### src/rtl/uart_rx.sv
// Purpose: 8N1 UART receiver (optional even parity) with valid/ack byte handoff.
// Latency: data_valid rises 3+HALF_PERIOD+9*BIT_PERIOD clk after the rx falling edge (+BIT_PERIOD with parity).
// Backpressure: none on the line; a byte completing while data_valid=1 and no data_ack is dropped and overrun is set.
//
// Ports:
//   clk, reset_n  clock and asynchronous active-low reset
//   rx            asynchronous serial input, idle high
//   data_out      last accepted byte (held until the next accepted byte)
//   data_valid    data_out not yet acknowledged; data_ack clears it
//   frame_err     one-cycle pulse when the stop bit is sampled low
//   overrun       sticky until acknowledged: a byte was dropped
//   parity_err    one-cycle pulse on even-parity mismatch (tied 0 when parity is off)
//   busy          receiver is not idle
// Optional feature macro: UART_RX_PARITY_EN (start, 8 data, even parity, stop).
module uart_rx #(
   parameter int BAUD_RATE   = 9600,
   parameter int CLK_FREQ    = 50000000,
   parameter int BIT_PERIOD  = CLK_FREQ / BAUD_RATE,
   parameter int HALF_PERIOD = BIT_PERIOD / 2
) (
   input  logic       clk,
   input  logic       reset_n,
   input  logic       rx,
   output logic [7:0] data_out,
   output logic       data_valid,
   input  logic       data_ack,
   output logic       frame_err,
   output logic       overrun,
   output logic       parity_err,
   output logic       busy
);

   localparam logic [15:0] BIT_LAST  = 16'(BIT_PERIOD - 1);
   localparam logic [15:0] HALF_LAST = 16'(HALF_PERIOD - 1);

   typedef enum logic [2:0] {
      S_IDLE, S_START, S_DATA, S_PARITY, S_STOP, S_BREAK
   } state_t;

`ifdef UART_RX_PARITY_EN
   localparam state_t AFTER_DATA = S_PARITY;
`else
   localparam state_t AFTER_DATA = S_STOP;
`endif

   state_t      state, next_state;
   logic        rx_meta, rx_s;
   logic [15:0] clk_counter;
   logic [2:0]  bit_count;
   logic [7:0]  shift_reg;
   logic        half_hit, bit_hit;
   logic        cnt_clr, sample_data, stop_good, stop_bad;
`ifdef UART_RX_PARITY_EN
   logic        sample_par, par_bit;
`endif

   // Both flops preset to 1 so a reset never looks like a start bit.
   always_ff @(posedge clk or negedge reset_n) begin
      if (!reset_n) begin
         rx_meta <= 1'b1;
         rx_s    <= 1'b1;
      end else begin
         rx_meta <= rx;
         rx_s    <= rx_meta;
      end
   end

   assign half_hit = (clk_counter == HALF_LAST);
   assign bit_hit  = (clk_counter == BIT_LAST);

   always_ff @(posedge clk or negedge reset_n) begin
      if (!reset_n) state <= S_IDLE;
      else          state <= next_state;
   end

   always_comb begin
      next_state = state;
      case (state)
         S_IDLE:   if (!rx_s) next_state = S_START;
         // Mid-start sample high means the falling edge was a glitch.
         S_START:  if (half_hit) next_state = rx_s ? S_IDLE : S_DATA;
         S_DATA:   if (bit_hit && bit_count == 3'd7) next_state = AFTER_DATA;
         S_PARITY: if (bit_hit) next_state = S_STOP;
         S_STOP:   if (bit_hit) next_state = rx_s ? S_IDLE : S_BREAK;
         // A low stop bit may be a line break; never reframe until the line idles.
         S_BREAK:  if (rx_s) next_state = S_IDLE;
         default:  next_state = S_IDLE;
      endcase
   end

   always_comb begin
      busy        = (state != S_IDLE);
      cnt_clr     = 1'b0;
      sample_data = 1'b0;
      stop_good   = 1'b0;
      stop_bad    = 1'b0;
`ifdef UART_RX_PARITY_EN
      sample_par  = 1'b0;
`endif
      case (state)
         S_START: cnt_clr = half_hit;
         S_DATA: begin
            cnt_clr     = bit_hit;
            sample_data = bit_hit;
         end
`ifdef UART_RX_PARITY_EN
         S_PARITY: begin
            cnt_clr    = bit_hit;
            sample_par = bit_hit;
         end
`endif
         S_STOP: begin
            cnt_clr   = bit_hit;
            stop_good = bit_hit && rx_s;
            stop_bad  = bit_hit && !rx_s;
         end
         default: cnt_clr = 1'b1;
      endcase
   end

   always_ff @(posedge clk or negedge reset_n) begin
      if (!reset_n) begin
         clk_counter <= '0;
         bit_count   <= '0;
         shift_reg   <= '0;
      end else begin
         clk_counter <= cnt_clr ? '0 : clk_counter + 16'd1;
         if (state == S_START)  bit_count <= '0;
         else if (sample_data)  bit_count <= bit_count + 3'd1;
         // LSB arrives first, so shift right and insert at the top.
         if (sample_data) shift_reg <= {rx_s, shift_reg[7:1]};
      end
   end

   always_ff @(posedge clk or negedge reset_n) begin
      if (!reset_n) begin
         data_out   <= '0;
         data_valid <= 1'b0;
         overrun    <= 1'b0;
         frame_err  <= 1'b0;
      end else begin
         frame_err <= stop_bad;
         if (stop_good) begin
            // An ack in the same cycle frees the slot for the new byte.
            if (!data_valid || data_ack) begin
               data_out   <= shift_reg;
               data_valid <= 1'b1;
            end else begin
               overrun <= 1'b1;
            end
         end else if (data_ack && data_valid) begin
            data_valid <= 1'b0;
            overrun    <= 1'b0;
         end
      end
   end

`ifdef UART_RX_PARITY_EN
   always_ff @(posedge clk or negedge reset_n) begin
      if (!reset_n) begin
         par_bit    <= 1'b0;
         parity_err <= 1'b0;
      end else begin
         if (sample_par) par_bit <= rx_s;
         // Even parity: received bit must equal the XOR of the data bits.
         parity_err <= (stop_good || stop_bad) && (par_bit != ^shift_reg);
      end
   end
`else
   assign parity_err = 1'b0;
`endif

endmodule

### config.mk
export PLATFORM = ihp-sg13g2
export DESIGN_NAME = uart_rx
export DESIGN_NICKNAME = d
export VERILOG_FILES = /design/src/rtl/uart_rx.sv
export SDC_FILE = /design/constraint.sdc
export NUM_CORES = 1
export LEC_CHECK = 0
export BUFFER_PORTS_ARGS = -buffer_cell sg13g2_buf_4
export CAP_MARGIN = 30
export CORE_ASPECT_RATIO = 0.75
export CORE_MARGIN = 24
export CORE_UTILIZATION = 52
export DETAILED_ROUTE_END_ITERATION = 16
export PLACE_DENSITY = 0.76
export SLEW_MARGIN = 20
export SYNTH_ARGS = -nofsm -noshare
export SYNTH_HDL_FRONTEND = slang
export SYNTH_SLANG_ARGS = --single-unit
### constraint.sdc
create_clock -name clk -period 1.5 [get_ports clk]
set_clock_uncertainty 0.1 [all_clocks]
set_input_delay 0.3 -clock clk [delete_from_list [all_inputs] [get_ports clk]]
set_output_delay 0.3 -clock clk [all_outputs]
set_load 0.02 [all_outputs]
==> reports/results.tsv, run 1 <==
stage	metric	value	unit
pwr	peak supply drop	3.65	mV
final_layout	synthesis-to-finish area growth	13.9	%
die	chip height	120	um
die	core area	0.00653	mm2
final_layout	ratio of cells with drive above 1 in the final layout	14.8	%
setup_path	critical path capture point type	register	
status	status	finished clean	
setup_path	Critical Setup Path Class	register to register	
setup_path	CP startpoint kind	register	
die	I/O pins	17	
place	Cell Count Post-Placement	211	
place	DP Worst Slack	82.5	ps
routing	DR vias	1457	
clock_network	TritonCTS Buffers	9	
timing	Final WS setup	76.7	ps
synthesis	Avg Inst Size Synth	19.7	um2
routing	First-pass DRT Iterations	4	
die	Die Span X	144	um
pwr	power density cells	618	mW/mm2
routing	DR WL Metal4	88	um
clock_network	Clock transition at path regs	40	ps
synthesis	ranking of synthesized cells by area	dfrbpq_1, mux2_1, nor2_1	
pwr	clock network power share	18.8	%
clock_network	CTS tree	done	
setup_path	CP arrival	1430	ps
timing	minimum clock period	1420	ps
global_routing	number of antenna violations at the first check in global routing	0	
setup_path	CP max FO	5	
routing	starting DRC count in detailed routing	233	
clock_network	H-Tree Depth	3	
final_layout	fillcell total	328	
routing	Wirelength per Cell	24.3	um
place	port bufs	15	
synthesis	post-synth cell types	32	
setup_path	WP data required	1510	ps
pwr	internal power	2030	uW
die	Die ar.	0.0174	mm2
clock_network	Bufs on Longest Clock Path	2	
place	hpwl dp	4.21	mm
global_routing	total gr overflow	0	
die	tap cells	0	
routing	DRT Metal2 WL	2.98	mm
pwr	sw frac	20.4	%
die	num rows	18	
final_layout	# diodes	0	
global_routing	gr usage total	4.73	%
global_routing	largest net degree at the start of global routing	9	
routing	Detail Route Antenna Nets	0	
clock_network	clock latency on the worst-skew pair	230	ps
timing	crit share post-route	94.9	%
synthesis	Synth area leader	dfrbpq_1	
clock_network	Sink Count	43	
run	Max-Cap Viols	0	
global_routing	first-pass GRT wire length	9.20	mm
global_routing	number of global-route vias before repair	1498	
timing	Least-Margin Pin Slew	229	ps
synthesis	Yosys warning count	1	
synthesis	post-synthesis instance area	0.00362	mm2
timing	max-slew violations	0	
synthesis	Seq cells post-synth	43	
timing	worst rel slew slack	90.9	%
pwr	combinational power share	14.9	%
routing	vias per cell	6.33	
routing	Metal3 wire length	2.53	mm
routing	Total Wirelength	5.59	mm
final_layout	NumNets Final	231	
timing	Peak Freq	0.703	GHz
clock_network	root buf cell	buf_4	
synthesis	Syn Inst Count	184	
synthesis	Syn Nets	188	
routing	max layer used	Metal4	
timing	pins over their fanout limit	0	
final_layout	Largest register FFs	16	
routing	Residual DRC	0	
pwr	sw power	520	uW
timing	Final Hold Fails	0	
die	Initial Utilization	55.4	%
place	RD Place Congestion	0.485	
timing	final setup fails	0	
synthesis	post-synthesis sequential area ratio	58.2	%
final_layout	fin cells	230	
hold_path	worst min path class	register to register	
synthesis	share of the synthesized area in the top cell type	58.2	%
pwr	Seq pwr share	66.3	%
pwr	static leakage	0.171	uW
[synth_stat cells, drive strengths merged]
master   n
a22oi    1
nand3b   2
or4      1
buf      4
a221oi   1
nor3     5
and2     2
a21o     1
o21ai    7
xnor2   11
and3     2
nand2   10
nand4    5
xor2     5
mux2    16
nand3   11
tielo    1
a21oi    5
or2      2
nand2b   6
or3      3
inv      8
nor2b    3
nor4     3
nor2    26
dfrbpq  43
[cells in the final DEF (no fill, tap or decap), types with 4 or more instances in the layout]
master,count
a21oi_1,5
o21ai_1,7
nand2b_1,6
mux2_1,16
nand3_1,11
nand2_1,10
inv_1,13
xor2_1,5
buf_4,24
xnor2_1,11
nor2_1,24
dfrbpq_1,43
buf_2,4
nand4_1,5
buf_1,16
[metrics by stage]
stage	util (%)	power [uW]	hold slack (ps)	setup TNS [ps]	area, um2
final	63.2	2550	92.4	0	4130
after floorplan	-	1990	83.6	0	3620
after CTS	62.2	2540	83.0	0	4060
after global routing	63.2	2660	76.2	-4.80	4130
after global placement	59.8	2050	84.0	0	3900
after detailed placement	59.8	2070	84.2	0	3900
[layout make-up]
cell class                 count  area, um2  share of cell area, %
sequential                    43       2110                   51.1
clock buffer                   9        131                   3.17
inverter                       8       43.5                   1.06
multi-input combinational    128       1420                   34.3
clock inverter                 5       27.2                  0.660
timing repair buffer          36        394                   9.54
tie                            1       7.26                  0.176
[path summary, 6_finish.rpt]
check | slack, ps | cells past startpoint | endpoint | startpoint
min | 90 | 0 | rx_s | rx_meta
max | 80 | 6 | clk_counter[15] | clk_counter[2]
max reg2reg | 80 | 6 | clk_counter[15] | clk_counter[2]
min in group asynchronous | 180 | 1 | clk_counter[5] | reset_n
min reg2reg | 90 | 0 | rx_s | rx_meta
max in group asynchronous | 750 | 3 | shift_reg[0] | reset_n
[critical path, stage by stage, from the launching register on]
cell and delay (ps):
dfrbpq_1 230, nand4_1 210, buf_2 170, nor4_2 230
nand4_1 170, xor2_1 130, nor2_1 60
[per-layer routing]
layer,up-vias,track usage [%]
Metal1,754,-
Metal2,677,12.1
Metal3,26,7.43
Metal4,0,0
Metal5,-,0
[what timing repair did]
| item | in CTS | in global routing |
|---|---|---|
| setup endpoints to repair | 0 | 25 |
| gates resized for setup | 0 | 2 |
| hold buffers | 0 | 0 |
| setup buffers | 0 | 5 |
[kinds of logic (layout without fill, tap and decap cells)]
group | after synthesis | after routing | synth area share [%]
AND/OR/NAND/NOR | 81 | 81 | 20.4
XOR/XNOR | 16 | 16 | 6.41
other | 1 | 1 | 0.200
flip-flops | 43 | 43 | 58.2
AO/OA/AOI/OAI | 15 | 15 | 4.06
buffers and inverters | 12 | 58 | 2.71
multiplexers | 16 | 16 | 8.02
[power by group through the flow]
stage | clock network [uW] | registers (uW) | logic (uW)
after CTS | 487 | 1690 | 364
after global routing | 537 | 1700 | 423
final | 478 | 1690 | 380
after global placement | 0 | 1710 | 346
after floorplan | 0 | 1700 | 290
after detailed placement | 0 | 1710 | 361
Note: power is estimated with default switching activity, not from simulation.
==> run 2, diff against run 1 <==
--- a/config.mk
+++ b/config.mk
@@ -11,6 +11,7 @@
 export CORE_MARGIN = 24
 export CORE_UTILIZATION = 52
 export DETAILED_ROUTE_END_ITERATION = 16
+export GPL_TIMING_DRIVEN = 0
 export PLACE_DENSITY = 0.76
 export SLEW_MARGIN = 20
 export SYNTH_ARGS = -nofsm -noshare
==> reports/results.tsv, run 2 (synthesis gave the netlist of run 1 again) <==
stage	metric	value	unit	change
status	status	finished clean		unchanged
clock_network	TritonCTS Buffers	9		unchanged
routing	Detail Route Antenna Nets	0		unchanged
global_routing	largest net degree at the start of global routing	9		unchanged
die	chip height	120	um	unchanged
timing	crit share post-route	93.2	%	was 94.9%
pwr	static leakage	0.171	uW	about the same
routing	Total Wirelength	5.54	mm	was 5.59 mm
hold_path	worst min path class	input pin to register		was register to register
clock_network	clock latency on the worst-skew pair	230	ps	about the same
clock_network	H-Tree Depth	3		unchanged
setup_path	CP dominant cell by count	buf_2		was nand4_1
final_layout	commonest non-fill, non-tap cell in the layout	dfrbpq_1		unchanged
die	Initial Utilization	55.4	%	unchanged
routing	Metal3 wire length	2.55	mm	was 2.53 mm
timing	hold slack final	90.7	ps	was 92.4 ps
final_layout	NumNets Final	233		was 231
setup_path	WP data required	1510	ps	about the same
pwr	peak supply drop	3.66	mV	was 3.65 mV
routing	DRT Metal2 WL	2.85	mm	was 2.98 mm
routing	vias per cell	6.32		was 6.33
final_layout	area occupied by multi-input gates	0.00144	mm2	was 0.00142 mm2
routing	starting DRC count in detailed routing	70		was 233
setup_path	Critical Setup Path Class	register to register		unchanged
final_layout	Largest register FFs	16		unchanged
pwr	power density cells	626	mW/mm2	was 618 mW/mm2
clock_network	Clock transition at path regs	50	ps	was 40 ps
timing	max-slew violations	0		unchanged
place	Cell Count Post-Placement	210		was 211
final_layout	fin cells	232		was 230
final_layout	most frequent cells in the layout	dfrbpq_1, buf_4, nor2_1		was dfrbpq_1, nor2_1, buf_4
clock_network	root buf cell	buf_4		unchanged
global_routing	total gr overflow	0		unchanged
global_routing	first-pass GRT wire length	9.23	mm	was 9.20 mm
routing	DR WL Metal4	149	um	was 88 um
setup_path	CP max FO	8		was 5
die	I/O pins	17		unchanged
die	tap cells	0		unchanged
setup_path	cell family with most CP delay	simple AND/OR/NAND/NOR gates		unchanged
routing	Residual DRC	0		unchanged
final_layout	synthesis-to-finish area growth	15.5	%	was 13.9%
timing	Final Hold Fails	0		unchanged
routing	First-pass DRT Iterations	4		unchanged
run	Max-Cap Viols	0		unchanged
routing	DR vias	1467		was 1457
die	core area	0.00653	mm2	unchanged
global_routing	number of global-route vias before repair	1500		was 1498
setup_path	CP startpoint kind	register		unchanged
die	Die ar.	0.0174	mm2	unchanged
setup_path	Max stage delay on crit path	220	ps	was 230 ps
setup_path	critical path capture point type	register		unchanged
routing	Wirelength per Cell	23.9	um	was 24.3 um
routing	max layer used	Metal4		unchanged
setup_path	Buf/Inv on CP	3		was 1
timing	pins over their fanout limit	0		unchanged
clock_network	CTS Hold Bufs	0		unchanged
die	num rows	18		unchanged
timing	RSZ-0062 raised after global routing	yes		
setup_path	CP arrival	1410	ps	was 1430 ps
timing	worst rel slew slack	89.8	%	was 90.9%
global_routing	gr usage total	4.65	%	was 4.73%
clock_network	CTS tree	done		unchanged
global_routing	number of antenna violations at the first check in global routing	0		unchanged
final_layout	sequential cell area	0.00211	mm2	unchanged
place	port bufs	15		unchanged
final_layout	Util after Layout	64.0	%	was 63.2%
timing	total negative slack	0	ps	unchanged
final_layout	fillcell total	318		was 328
timing	final setup fails	0		unchanged
timing	Peak Freq	0.715	GHz	was 0.703 GHz
final_layout	ratio of cells with drive above 1 in the final layout	16.8	%	was 14.8%
timing	minimum clock period	1400	ps	was 1420 ps
timing	Least-Margin Pin Slew	256	ps	was 229 ps
setup_path	slowest CP cell	dfrbpq_1		unchanged
place	hpwl dp	4.09	mm	was 4.21 mm
clock_network	Bufs on Longest Clock Path	2		unchanged
pwr	Total Power Consumption	2620	uW	was 2550 uW
final_layout	# diodes	0		unchanged
clock_network	Sink Count	43		unchanged
setup_path	CP Cell Sequence	and2_1, nand4_1, nand3b_1, a22oi_1, buf_2, buf_8, buf_2, nor2_1		was nand4_1, buf_2, nor4_2, nand4_1, xor2_1, nor2_1
die	Die Span X	144	um	unchanged
place	RD Place Congestion	0.482		was 0.485
[run 2: changes by cell type in the layout (fill, tap and decap cells not counted)]
cell      delta
buf_8        +1
nand2b_1     -1
nor4_1       -1
nand2b_2     +1
buf_4        +1
nor4_2       +1
and2_2       +1
and2_1       -1
[run 2: worst reg2reg max path: stages (launching register included)]
cell and delay (ps):
dfrbpq_1 220, and2_1 150, nand4_1 160, nand3b_1 140, a22oi_1 100, buf_2 150
buf_8 100, buf_2 120, nor2_1 60
[run 2: layout make-up]
type / count / area share, %
sequential: 43 / 50.4
clock buffer: 9 / 3.12
buffer: 4 / 1.30
tie: 1 / 0.174
multi-input combinational: 128 / 34.3
timing repair buffer: 34 / 9.02
clock inverter: 5 / 0.651
inverter: 8 / 1.04
[run 2: routing by layer]
metal,vias up,GRT usage (%)
Metal1,758,-
Metal4,0,0
Metal5,-,0
Metal2,679,11.6
Metal3,30,7.59
[run 2: report_power, final]
group / internal [uW] / switching, uW
clock: 230 / 254
combinational: 201 / 248
sequential: 1640 / 45.6
total: 2070 / 548
[run 2: worst paths after layout]
| kind | cells past startpoint | endpoint | from | slack [ps] |
|---|---|---|---|---|
| worst max-delay path | 8 | clk_counter[13] | clk_counter[0] | 100 |
| worst min-delay path | 2 | rx_meta | rx | 90 |
| worst max register to register | 8 | clk_counter[13] | clk_counter[0] | 100 |
| worst min register to register | 0 | rx_s | rx_meta | 100 |
| max in group asynchronous | 4 | data_out[0] | reset_n | 450 |
| min in group asynchronous | 2 | state[1] | reset_n | 310 |
[run 2: through the flow]
step | setup slack [ps] | area, um2
floorplan | 110 | 3620
global placement | -154 | 3840
detailed placement | -275 | 3920
CTS | 2.58 | 4110
global route | -15.2 | 4180
finish | 102 | 4180
[run 2: timing repair]
item / 4_1_cts / 5_1_grt
pin swaps: 3 / 4
resized for setup: 0 / 7
setup buffers: 4 / 4
endpoints found under the setup margin: 29 / 26
==> run 3, diff against run 2 <==
--- a/config.mk
+++ b/config.mk
@@ -13,6 +13,7 @@
 export DETAILED_ROUTE_END_ITERATION = 16
 export GPL_TIMING_DRIVEN = 0
 export PLACE_DENSITY = 0.76
+export REMOVE_ABC_BUFFERS = 1
 export SLEW_MARGIN = 20
 export SYNTH_ARGS = -nofsm -noshare
 export SYNTH_HDL_FRONTEND = slang
==> reports/results.tsv, run 3 (synthesis gave the netlist of run 1 again) <==
stage	metric	value	unit	change
status	status	finished clean		unchanged
pwr	peak supply drop	4.11	mV	was 3.66 mV
place	Post-DP Area	0.00387	mm2	was 0.00392 mm2
die	core area	0.00653	mm2	unchanged
routing	Residual DRC	0		unchanged
pwr	static leakage	0.173	uW	was 0.171 uW
die	Die Span X	144	um	unchanged
timing	pins over their fanout limit	0		unchanged
final_layout	NumNets Final	235		was 233
setup_path	r2r setup slk	100	ps	about the same
die	num rows	18		unchanged
routing	vias per cell	6.27		was 6.32
setup_path	WP data required	1510	ps	about the same
timing	Final Hold Fails	0		unchanged
setup_path	r2r endpoint	clk_counter[15]		was clk_counter[13]
routing	DR vias	1467		unchanged
final_layout	fillcell total	305		was 318
routing	Total Wirelength	5.79	mm	was 5.54 mm
timing	crit share post-route	93.0	%	was 93.2%
global_routing	number of antenna violations at the first check in global routing	0		unchanged
place	hpwl dp	4.17	mm	was 4.09 mm
timing	minimum clock period	1400	ps	about the same
die	tap cells	0		unchanged
setup_path	CP dominant cell by count	nand4_1		was buf_2
clock_network	clock latency on the worst-skew pair	230	ps	about the same
timing	final setup fails	0		unchanged
setup_path	CP arrival	1410	ps	about the same
clock_network	H-Tree Depth	3		unchanged
setup_path	CP Cell Sequence	nand4_1, buf_2, buf_1, nor4_2, nand4_1, xor2_1, nor2_1		was and2_1, nand4_1, nand3b_1, a22oi_1, buf_2, buf_8, buf_2, nor2_1
global_routing	gr usage total	4.85	%	was 4.65%
final_layout	post-route design area	0.00419	mm2	was 0.00418 mm2
setup_path	Reg2Reg Depth	7		was 8
clock_network	Sink Count	43		unchanged
timing	worst rel slew slack	85.4	%	was 89.8%
global_routing	largest net degree at the start of global routing	9		unchanged
routing	Detail Route Antenna Nets	0		unchanged
final_layout	most frequent cells in the layout	dfrbpq_1, buf_4, nor2_1		unchanged
final_layout	commonest non-fill, non-tap cell in the layout	dfrbpq_1		unchanged
die	I/O pins	17		unchanged
timing	max-slew violations	0		unchanged
timing	RSZ-0062 raised after global routing	no		was yes
pwr	Total Power Consumption	2640	uW	was 2620 uW
setup_path	CP startpoint kind	register		unchanged
setup_path	slowest CP cell	nor4_2		was dfrbpq_1
routing	Wirelength per Cell	24.7	um	was 23.9 um
final_layout	Util after Layout	64.1	%	was 64.0%
final_layout	sequential cell area	0.00211	mm2	about the same
final_layout	ratio of cells with drive above 1 in the final layout	17.1	%	was 16.8%
routing	First-pass DRT Iterations	4		unchanged
setup_path	Max stage delay on crit path	250	ps	was 220 ps
hold_path	Worst Hold Depth	2		unchanged
global_routing	total gr overflow	0		unchanged
hold_path	worst hold endpoint	rx_meta		unchanged
timing	Least-Margin Pin Slew	365	ps	was 256 ps
setup_path	Critical Setup Path Class	register to register		unchanged
setup_path	RR Startpoint	clk_counter[1]		was clk_counter[0]
timing	total negative slack	0	ps	unchanged
die	Die ar.	0.0174	mm2	unchanged
clock_network	root buf cell	buf_4		unchanged
timing	Peak Freq	0.717	GHz	was 0.715 GHz
pwr	power density cells	630	mW/mm2	was 626 mW/mm2
clock_network	Clock transition at path regs	40	ps	was 50 ps
final_layout	area occupied by multi-input gates	0.00142	mm2	was 0.00144 mm2
clock_network	Bufs on Longest Clock Path	2		unchanged
final_layout	synthesis-to-finish area growth	15.6	%	was 15.5%
global_routing	number of global-route vias before repair	1506		was 1500
final_layout	Largest register FFs	16		unchanged
global_routing	first-pass GRT wire length	9.37	mm	was 9.23 mm
run	Max-Cap Viols	0		unchanged
clock_network	TritonCTS Buffers	9		unchanged
hold_path	hold path start	rx		unchanged
final_layout	# diodes	0		unchanged
clock_network	CTS Hold Bufs	0		unchanged
clock_network	CTS tree	done		unchanged
die	chip height	120	um	unchanged
die	Initial Utilization	55.4	%	unchanged
place	port bufs	15		unchanged
setup_path	CP max FO	5		was 8
setup_path	critical path capture point type	register		unchanged
hold_path	worst min path class	input pin to register		unchanged
place	RD Place Congestion	0.467		was 0.482
routing	starting DRC count in detailed routing	131		was 70
==> run 3: cell types whose count changed in the layout (fill, tap and decap cells not counted), sizes merged <==
cell / delta
buf: +2
==> run 3: power breakdown <==
group	total, uW	internal [uW]	switching, uW
Clock	489	230	258
Combinational	461	211	250
Sequential	1690	1640	47.4
Total	2640	2080	556
==> run 3: per-layer routing <==
metal,vias to the layer above,track usage [%],wire length (um)
Metal4,0,0.135,129
Metal1,759,-,-
Metal5,-,0,0
Metal3,40,7.06,2470
Metal2,668,13.1,3180
==> run 3: worst max path at each step <==
stage,startpoint,to,slack [ps],cells after the start
2_1_floorplan,clk_counter[2],bit_count[2],-190,5
3_3_place_gp,clk_counter[2],bit_count[2],-490,5
3_5_place_dp,clk_counter[2],clk_counter[5],-360,7
4_1_cts,clk_counter[9],clk_counter[5],4,7
5_1_grt,state[2],state[2],4,5
6_report,clk_counter[1],clk_counter[15],100,7
==> run 3: stage by stage <==
stage | hold WS, ps | cells | worst slack, ps
5_1_grt | 63.7 | 234 | 3.71
3_5_place_dp | 91.0 | 207 | -357
4_1_cts | 72.7 | 225 | 3.76
6_report | 80.1 | 234 | 105
3_3_place_gp | 86.3 | 195 | -494
2_1_floorplan | 83.6 | 180 | -195
==> run 3: what timing repair did <==
item / 4_1_cts / 5_1_grt
setup buffers: 4 / 9
endpoints found under the setup margin: 37 / 25
gates resized for setup: 1 / 12
pin swaps: 2 / 5
==> run 3: area by class of cell <==
type,instances,share of cell area (%)
clock inverters,5,0.650
clock buffers,9,3.12
tie cells,1,0.173
multi-input cells,128,34.0
repair buffers,40,10.5
flip-flops and latches,43,50.5
inverters,8,1.04
==> run 3: worst max-delay path: cells and delay by family (launching register included) <==
family	cells	cell delay [ps]
flops	1	220
buf+inv	2	230
simple gates	4	600
xor+xnor	1	130
